<file path="src/rtl/muldiv_unit.sv">
// muldiv_unit: iterative radix-2 multiply/divide unit with a start/busy/done handshake.
// Operations: MULU, MULS (2*WIDTH product), DIVU, DIVS (quotient/remainder).
// Optional build macro MULDIV_EARLY_OUT_EN: trivial multiplies and divides whose
// quotient is obviously zero finish in 2 cycles instead of WIDTH+2.
module muldiv_unit #(
    parameter int WIDTH = 32,
    parameter int CNT_W = $clog2(WIDTH) + 1
) (
    input  logic             clock,
    input  logic             reset,
    input  logic [1:0]       op,
    input  logic             start,
    input  logic [WIDTH-1:0] a,
    input  logic [WIDTH-1:0] b,
    output logic             busy,
    output logic             done,
    output logic [WIDTH-1:0] result_lo,
    output logic [WIDTH-1:0] result_hi,
    output logic             zero_out,
    output logic             neg_out,
    output logic             div_by_zero
);

    localparam logic [1:0] S_IDLE = 2'd0;
    localparam logic [1:0] S_RUN  = 2'd1;
    localparam logic [1:0] S_FIX  = 2'd2;

    localparam logic [1:0] OP_MULS = 2'd1;
    localparam logic [1:0] OP_DIVS = 2'd3;

    logic [1:0]       state_reg;
    logic [1:0]       op_reg;
    logic             neg_a_reg;
    logic             neg_b_reg;
    logic             dz_reg;
    logic [CNT_W-1:0] cnt_reg;
    // hi_reg/lo_reg: product accumulator for multiply, remainder/quotient for divide.
    logic [WIDTH-1:0] hi_reg;
    logic [WIDTH-1:0] lo_reg;
    // opnd_reg: multiplicand magnitude for multiply, divisor magnitude for divide.
    logic [WIDTH-1:0] opnd_reg;
    logic             done_reg;
    logic [WIDTH-1:0] result_lo_reg;
    logic [WIDTH-1:0] result_hi_reg;
    logic             zero_reg;
    logic             neg_reg;
    logic             div_by_zero_reg;

    logic             sign_a;
    logic             sign_b;
    logic [WIDTH-1:0] mag_a;
    logic [WIDTH-1:0] mag_b;
    logic [WIDTH:0]   mul_sum;
    logic [WIDTH:0]   div_trial;
    logic [WIDTH-1:0] step_hi;
    logic [WIDTH-1:0] step_lo;
    logic [2*WIDTH-1:0] fix_prod;
    logic [WIDTH-1:0] fix_quo;
    logic [WIDTH-1:0] fix_rem;

    // Operand conditioning at accept: signed ops work on magnitudes (MIN maps to 2^(WIDTH-1)).
    always_comb begin
        sign_a = op[0] & a[WIDTH-1];
        sign_b = op[0] & b[WIDTH-1];
        mag_a  = sign_a ? (~a + 1'b1) : a;
        mag_b  = sign_b ? (~b + 1'b1) : b;
    end

    // One iteration: shift-and-add (multiplier LSB in lo_reg[0]) or restoring-divide step.
    always_comb begin
        mul_sum   = {1'b0, hi_reg} + {1'b0, {WIDTH{lo_reg[0]}} & opnd_reg};
        div_trial = {hi_reg, lo_reg[WIDTH-1]} - {1'b0, opnd_reg};
        step_hi   = hi_reg;
        step_lo   = lo_reg;
        if (op_reg[1]) begin
            if (div_trial[WIDTH]) begin
                step_hi = {hi_reg[WIDTH-2:0], lo_reg[WIDTH-1]};
                step_lo = {lo_reg[WIDTH-2:0], 1'b0};
            end else begin
                step_hi = div_trial[WIDTH-1:0];
                step_lo = {lo_reg[WIDTH-2:0], 1'b1};
            end
        end else begin
            step_hi = mul_sum[WIDTH:1];
            step_lo = {mul_sum[0], lo_reg[WIDTH-1:1]};
        end
    end

    // Sign fix-up of the unsigned core result; divide-by-zero results pass through untouched.
    always_comb begin
        fix_prod = {hi_reg, lo_reg};
        fix_quo  = lo_reg;
        fix_rem  = hi_reg;
        if (op_reg == OP_MULS && (neg_a_reg ^ neg_b_reg))
            fix_prod = ~{hi_reg, lo_reg} + 1'b1;
        if (op_reg == OP_DIVS && !dz_reg) begin
            if (neg_a_reg ^ neg_b_reg)
                fix_quo = ~lo_reg + 1'b1;
            if (neg_a_reg)
                fix_rem = ~hi_reg + 1'b1;
        end
    end

    // Control FSM, datapath registers and result/flag registers.
    always_ff @(posedge clock) begin
        if (reset) begin
            state_reg       <= S_IDLE;
            op_reg          <= '0;
            neg_a_reg       <= 1'b0;
            neg_b_reg       <= 1'b0;
            dz_reg          <= 1'b0;
            cnt_reg         <= '0;
            hi_reg          <= '0;
            lo_reg          <= '0;
            opnd_reg        <= '0;
            done_reg        <= 1'b0;
            result_lo_reg   <= '0;
            result_hi_reg   <= '0;
            zero_reg        <= 1'b0;
            neg_reg         <= 1'b0;
            div_by_zero_reg <= 1'b0;
        end else begin
            done_reg <= 1'b0;
            case (state_reg)
                S_IDLE: begin
                    if (start) begin
                        op_reg    <= op;
                        neg_a_reg <= sign_a;
                        neg_b_reg <= sign_b;
                        dz_reg    <= 1'b0;
                        cnt_reg   <= CNT_W'(WIDTH);
                        hi_reg    <= '0;
                        state_reg <= S_RUN;
                        if (op[1]) begin
                            lo_reg   <= mag_a;
                            opnd_reg <= mag_b;
                        end else begin
                            lo_reg   <= mag_b;
                            opnd_reg <= mag_a;
                        end
                        if (op[1] && b == '0) begin
                            dz_reg    <= 1'b1;
                            hi_reg    <= a;
                            lo_reg    <= '1;
                            state_reg <= S_FIX;
                        end
`ifdef MULDIV_EARLY_OUT_EN
                        else if (!op[1] && (a == '0 || b == '0)) begin
                            lo_reg    <= '0;
                            state_reg <= S_FIX;
                        end else if (op[1] && mag_a < mag_b) begin
                            hi_reg    <= mag_a;
                            lo_reg    <= '0;
                            state_reg <= S_FIX;
                        end
`endif
                    end
                end
                S_RUN: begin
                    hi_reg  <= step_hi;
                    lo_reg  <= step_lo;
                    cnt_reg <= cnt_reg - CNT_W'(1);
                    if (cnt_reg == CNT_W'(1))
                        state_reg <= S_FIX;
                end
                S_FIX: begin
                    if (op_reg[1]) begin
                        result_lo_reg <= fix_quo;
                        result_hi_reg <= fix_rem;
                        zero_reg      <= (fix_quo == '0);
                        neg_reg       <= fix_quo[WIDTH-1];
                    end else begin
                        result_lo_reg <= fix_prod[WIDTH-1:0];
                        result_hi_reg <= fix_prod[2*WIDTH-1:WIDTH];
                        zero_reg      <= (fix_prod == '0);
                        neg_reg       <= fix_prod[2*WIDTH-1];
                    end
                    div_by_zero_reg <= dz_reg;
                    done_reg        <= 1'b1;
                    state_reg       <= S_IDLE;
                end
                default: state_reg <= S_IDLE;
            endcase
        end
    end

    assign busy        = (state_reg != S_IDLE);
    assign done        = done_reg;
    assign result_lo   = result_lo_reg;
    assign result_hi   = result_hi_reg;
    assign zero_out    = zero_reg;
    assign neg_out     = neg_reg;
    assign div_by_zero = div_by_zero_reg;

endmodule

</file>
<file path="config.mk">
export PLATFORM = asap7
export DESIGN_NAME = muldiv_unit
export DESIGN_NICKNAME = d
export VERILOG_FILES = /design/src/rtl/muldiv_unit.sv
export SDC_FILE = /design/constraint.sdc
export NUM_CORES = 1
export LEC_CHECK = 0
export ABC_AREA = 1
export BUFFER_PORTS_ARGS = -buffer_cell BUFx2_ASAP7_75t_R
export CAP_MARGIN = 20
export CORE_ASPECT_RATIO = 0.5
export CORE_MARGIN = 1.2
export CORE_UTILIZATION = 55
export CORNER = TC
export DETAILED_ROUTE_END_ITERATION = 8
export GPL_TIMING_DRIVEN = 0
export PLACE_DENSITY = 0.75
export SLEW_MARGIN = 30
export SYNTH_ARGS = -nofsm -noshare
export SYNTH_HDL_FRONTEND = slang
export SYNTH_SLANG_ARGS = --single-unit
</file>
<file path="constraint.sdc">
# times in ps, capacitances in fF
create_clock -name clock -period 1050 [get_ports clock]
set_input_delay 52.5 -clock clock [delete_from_list [all_inputs] [get_ports clock]]
set_output_delay 52.5 -clock clock [all_outputs]
set_load 0.5 [all_outputs]
</file>
# Word-level counts from Yosys, hierarchy flattened
# Cells that the tools add are included.
# totals
ff_bits,177
input_bits,69
elab_cells,83
# op_classes
addsub,8
eq_ne,7
muxes,31
n_bitwise,9
reduce_logical,13
# op_table
cell,count
two-way mux 32 bit,17
"adder 32 x 1 -> 32 bit, second input constant",4
NOT 32 bit,4
one-hot mux 32 bit (2 select lines),2
"adder 64 x 1 -> 64 bit, second input constant",1
zero test 32 bit,2
zero test 64 bit,1
two-way mux 64 bit,1
NOT 64 bit,1
adder 32 x 32 -> 33 bit,1
subtractor 33 x 32 -> 33 bit,1
AND 32 bit,1
one-hot mux 6 bit (2 select lines),1
"equality test 6 x 1 -> 1 bit, second input constant",1
two-way mux 2 bit,3
two-way mux 6 bit,1
AND reduction 2 bit,3
"subtractor 6 x 1 -> 6 bit, second input constant",1
two-way mux 1 bit,5
"equality test 2 x 1 -> 1 bit, second input constant",2
"equality test 2 bit, second input constant",2
"inequality test 2 bit, second input constant",2
one-hot mux 2 bit (2 select lines),1
nonzero test 2 bit,2
5 further kinds,8

# Longest topological paths before layout
# logic_depth
depth_word,7
depth_mapped,18
mapped_depth_nobuf,17

# Least setup slack after synthesis
# Ideal clock, no wire load.
# synth_path
path_type,flip-flop to flip-flop
from,reg lo_reg[31]
to,reg hi_reg[26]
setup_ps,21.5
arrival_time_ps,425.9
setup_slack_ps,602.6
stages_incl_launch_ff,19
n_path_buf,1
synth_period_minus_slack_ps,447.4
path_cell_list,DFFHQNx1 > INVx1 > NOR2x1 > FAx1 > INVx1 > NOR2x1 > OAI21x1 > INVx1 > NAND2x1 > AOI21x1 > INVx1 > AOI21x1 > NOR2x1 > XOR2x2 > BUFx12f > NOR2x2 > OAI21x1 > OAI21x1 > AOI21x1
# synth_via
elab_chain_len,4
# synth_rtl
item,line,text
"start, declared",39,logic [WIDTH-1:0] lo_reg;
"start signal, assigned",135,lo_reg <= mag_a;
"start signal, assigned",138,lo_reg <= mag_b;
"start signal, assigned",161,lo_reg <= step_lo;
subtractor 33 x 32 -> 33 bit,72,"div_trial = {hi_reg, lo_reg[WIDTH-1]} - {1'b0, opnd_reg};"
two-way mux 32 bit,76,if (div_trial[WIDTH]) begin
two-way mux 32 bit,75,if (op_reg[1]) begin
one-hot mux 32 bit (2 select lines),124,case (state_reg)
"end signal, assigned",160,hi_reg <= step_hi;
"end, declared",38,logic [WIDTH-1:0] hi_reg;
# No other way between the ends.
# A chain may end at the register's enable or synchronous reset.

# Final worst setup path
# layout_path
from,reg lo_reg[31]
to,reg hi_reg[25]
# The elaborated chain is that of the path after synthesis.

==> flow_summary_export.csv <==
group,metric,value,unit
pwr,p_comb_share,52.7,%
clock_network,cts_root_buf,"BUFx8",
clock_network,cts_setup_buffers,0,
placement,dp_cells,3187,
final_layout,nets,3124,
logic_synthesis,ys_warn_count,1,
timing,finalHoldViolations,0,
timing,min_period,584,ps
pwr,ir_drop,1.98,mV
setup_path,reg2reg_from,"lo_reg[31]$_SDFFE_PP0P_",
setup_path,critical_path_arrival,650,ps
logic_synthesis,synth_xor_area_share,9.11,%
setup_path,worst-path-buf-inv,5,
final_layout,regArea,51.6,µm²
clock_network,cts_hold_buf,0,
pwr,p_leak,311,nW
logic_synthesis,synth_cells,2899,
route,vias_per_cell,8.53,
placement,hpwl,8.65,mm
logic_synthesis,yosys.area.top_type,"DFFHQNx1",
floorplan,initial_utilization,56.3,%
timing,fmax,1.71,GHz
setup_path,startpoint_type,"register",
logic_synthesis,ys_ff_latch,177,
timing,maxSlewHeadroom,67.5,%
floorplan,die_area,692,µm²
logic_synthesis,synthAdderAreaFrac,0.258,%
clock_network,clock_latency,89,ps
clock_network,cts_tree,"done",
setup_path,timing.rr.end,"hi_reg[25]$_SDFFE_PP0P_",
hold_path,whs_path_depth,2,
logic_synthesis,yosysSeqAreaShare,16.6,%
logic_synthesis,synth_area_leaders,"DFFHQNx1 (17%), NAND2x1 (10%), NOR2x1 (9.9%)",
route,drt_first_pass_iters,6,
pwr,internal-power,0.576,mW
route,num_vias,27500,
setup_path,criticalPathCategory,"reg -> reg",
route,drtIter0Drc,612,
floorplan,core,552,µm²
timing,period_share,55.6,%
route,wl_per_cell,3.21,µm
final_layout,multi_input_area,229,µm²
pwr,finalPower,1.04,mW
final_layout,final_cells,3219,
setup_path,cp_cell_sequence,"INVx1 -> NOR2x1 -> FAx1 -> INVx1 -> NOR2x1 -> OAI21x1 -> INVx1 -> NAND2x1 -> AOI21x1 -> INVx1 -> AOI21x1 -> OAI21x1 -> NAND2x2 -> BUFx3 -> OAI21x1 -> AOI21x1 -> OAI21x1 -> AOI21x1",
hold_path,hold_path_end,"op_reg[0]$_SDFFE_PP0P_",
placement,place.port_buffers,135,
grt,grt_max_degree,21,
logic_synthesis,synth-simple-area-share,32.0,%
clock_network,cts.sink_count,177,
run,maxCapViolations,0,
clock_network,h-tree-depth,4,
pwr,p_clk_share,24.0,%
logic_synthesis,synth.cells.most_frequent,"NAND2x1 (368), INVx1 (358), NOR2x1 (352), AO21x1 (298), OAI21x1 (183)",
pwr,power.density,3100,nW/µm²
setup_path,cp_top_family,"compound AO/OA/AOI/OAI gates",
final_layout,synthToLayoutAreaGrowth,7.76,%
final_layout,n_fill_cell,3201,
logic_synthesis,ys.flop_type,"DFFHQNx1",
route,totalWireLength,10.3,mm
setup_path,r2r_setup_slack,466,ps
placement,gp_congestion,0.712,
outcome,status,"complete, no violations",
grt,grt_pass1_wl,14.4,mm
logic_synthesis,synth_compound_gate_area_share,32.4,%
route,drt.antenna.violating_nets,0,
pwr,p_seq_share,23.3,%
hold_path,min-delay-start,"op[0]",
route,drc_errors,0,
logic_synthesis,synth.distinct_cells,46,
setup_path,cp_slowest_cell,"DFFHQNx1",
logic_synthesis,synth_comb_area_leader,"compound AO/OA/AOI/OAI gates",
placement,dp_slack,499,ps
clock_network,clk_path_buf_depth,2,
grt,grtUsageTotal,17.4,%
timing,grt_setup_unrepaired,"false",
logic_synthesis,synth-async-reset-ratio,0,%
clock_network,clkSlewWorstSetupHoldPaths,18,ps
logic_synthesis,syn_avg_cell_area,0.107,µm²
clock_network,numCtsBuffers,17,
final_layout,drive_gt1_share,28.2,%
pwr,p_sw,0.462,mW
setup_path,endpoint_kind,"register",
timing,slew_viol_final,0,
hold_path,hp-class,"in -> reg",
setup_path,worstPathMaxFanout,10,
floorplan,dieWidth,36.0,µm
logic_synthesis,synth_fp_nets,2970,
floorplan,die_height,19.2,µm
timing,layout_setup_ws,466,ps
floorplan,num_rows,61,
pwr,swShare,44.5,%
timing,tightest_slew,104,ps
logic_synthesis,synth_area,311,µm²
setup_path,worst_path_largest_cell_delay,75,ps
final_layout,antennaDiodeCount,0,
floorplan,pin_count,138,
setup_path,worstRegToRegCells,18,
grt,grt_pass1_vias,23300,
setup_path,worstPathRequired,1116,ps
clock_network,cts_resized,0,
logic_synthesis,synth_top_area_share,16.6,%
logic_synthesis,synth.most_common_cell,"NAND2x1",
final_layout,post-route-util,60.7,%
grt,overflow,0,
timing,fin_worst_skew,11.8,ps
timing,setup_viol,0,
timing,fin_tns_setup,0,ps
worst max path at each step:
stage / startpoint / to / slack (ps) / depth (start not counted)
floorplan: lo_reg[31]$_SDFFE_PP0P_ / hi_reg[26]$_SDFFE_PP0P_ / 603 / 18
global placement: lo_reg[31]$_SDFFE_PP0P_ / hi_reg[25]$_SDFFE_PP0P_ / 500 / 18
detailed placement: lo_reg[31]$_SDFFE_PP0P_ / hi_reg[25]$_SDFFE_PP0P_ / 499 / 18
CTS: lo_reg[31]$_SDFFE_PP0P_ / hi_reg[25]$_SDFFE_PP0P_ / 489 / 18
global route: lo_reg[31]$_SDFFE_PP0P_ / hi_reg[25]$_SDFFE_PP0P_ / 463 / 18
finish: lo_reg[31]$_SDFFE_PP0P_ / hi_reg[25]$_SDFFE_PP0P_ / 466 / 18
placed cells by master, fill, tap and decap left out, types with 15 or more instances in the layout:
master and instances:
AND2x2 128, AND3x1 72, AND4x1 16, AO21x1 298, AO22x1 19, AOI211x1 15
AOI21x1 151, AOI221x1 25, BUFx16f 16, BUFx2 251, BUFx6f 18, DFFHQNx1 177
INVx1 358, NAND2x1 368, NAND3x1 19, NOR2x1 352, NOR2x2 17, OA211x2 32
OA21x2 167, OAI21x1 183, OR3x1 88, XNOR2x1 16, XNOR2x2 35, XOR2x2 123
metrics by stage:
stage	area, µm²	hold WS [ps]
2_1_floorplan	311	54.5
6_report	335	7.77
3_5_place_dp	325	60.7
5_1_grt	335	4.85
3_3_place_gp	325	59.3
4_1_cts	335	3.82
power groups by stage:
| stage | combinational (mW) | sequential [mW] | clock [mW] |
|---|---|---|---|
| finish | 0.547 | 0.242 | 0.249 |
| global route | 0.561 | 0.242 | 0.255 |
| CTS | 0.536 | 0.241 | 0.249 |
| detailed placement | 0.534 | 0.248 | 0 |
| global placement | 0.530 | 0.248 | 0 |
| floorplan | 0.449 | 0.244 | 0 |
final cells by class:
cell class                      count  share of cell area (%)
Inverter                          369                    4.89
Sequential cell                   177                    15.4
Tap cell                          153                    1.33
Timing Repair Buffer              135                    2.94
Buffer                            158                    4.08
Clock buffer                       19                    1.85
Clock inverter                     13                    1.08
Multi-Input combinational cell   2195                    68.4
kinds of logic (layout without fill, tap and decap cells):
kind of cell	count (synthesis)	count (layout)
fa+ha+maj	5	5
flops	177	177
compound gates	924	924
xor+xnor	175	175
simple gates	1091	1091
buf+inv	527	694
metal layers:
metal,up-vias,wire [µm],share of wire (%),global-route usage (%)
M7,-,0,0,0
M6,0,45,0.44,0
M5,34,277,2.7,2.78
M4,381,2180,21,10.9
M3,2778,4440,43,32.1
M2,14500,3390,33,39.7
M1,9788,-,-,-
Power figures use the tool's default switching activity.
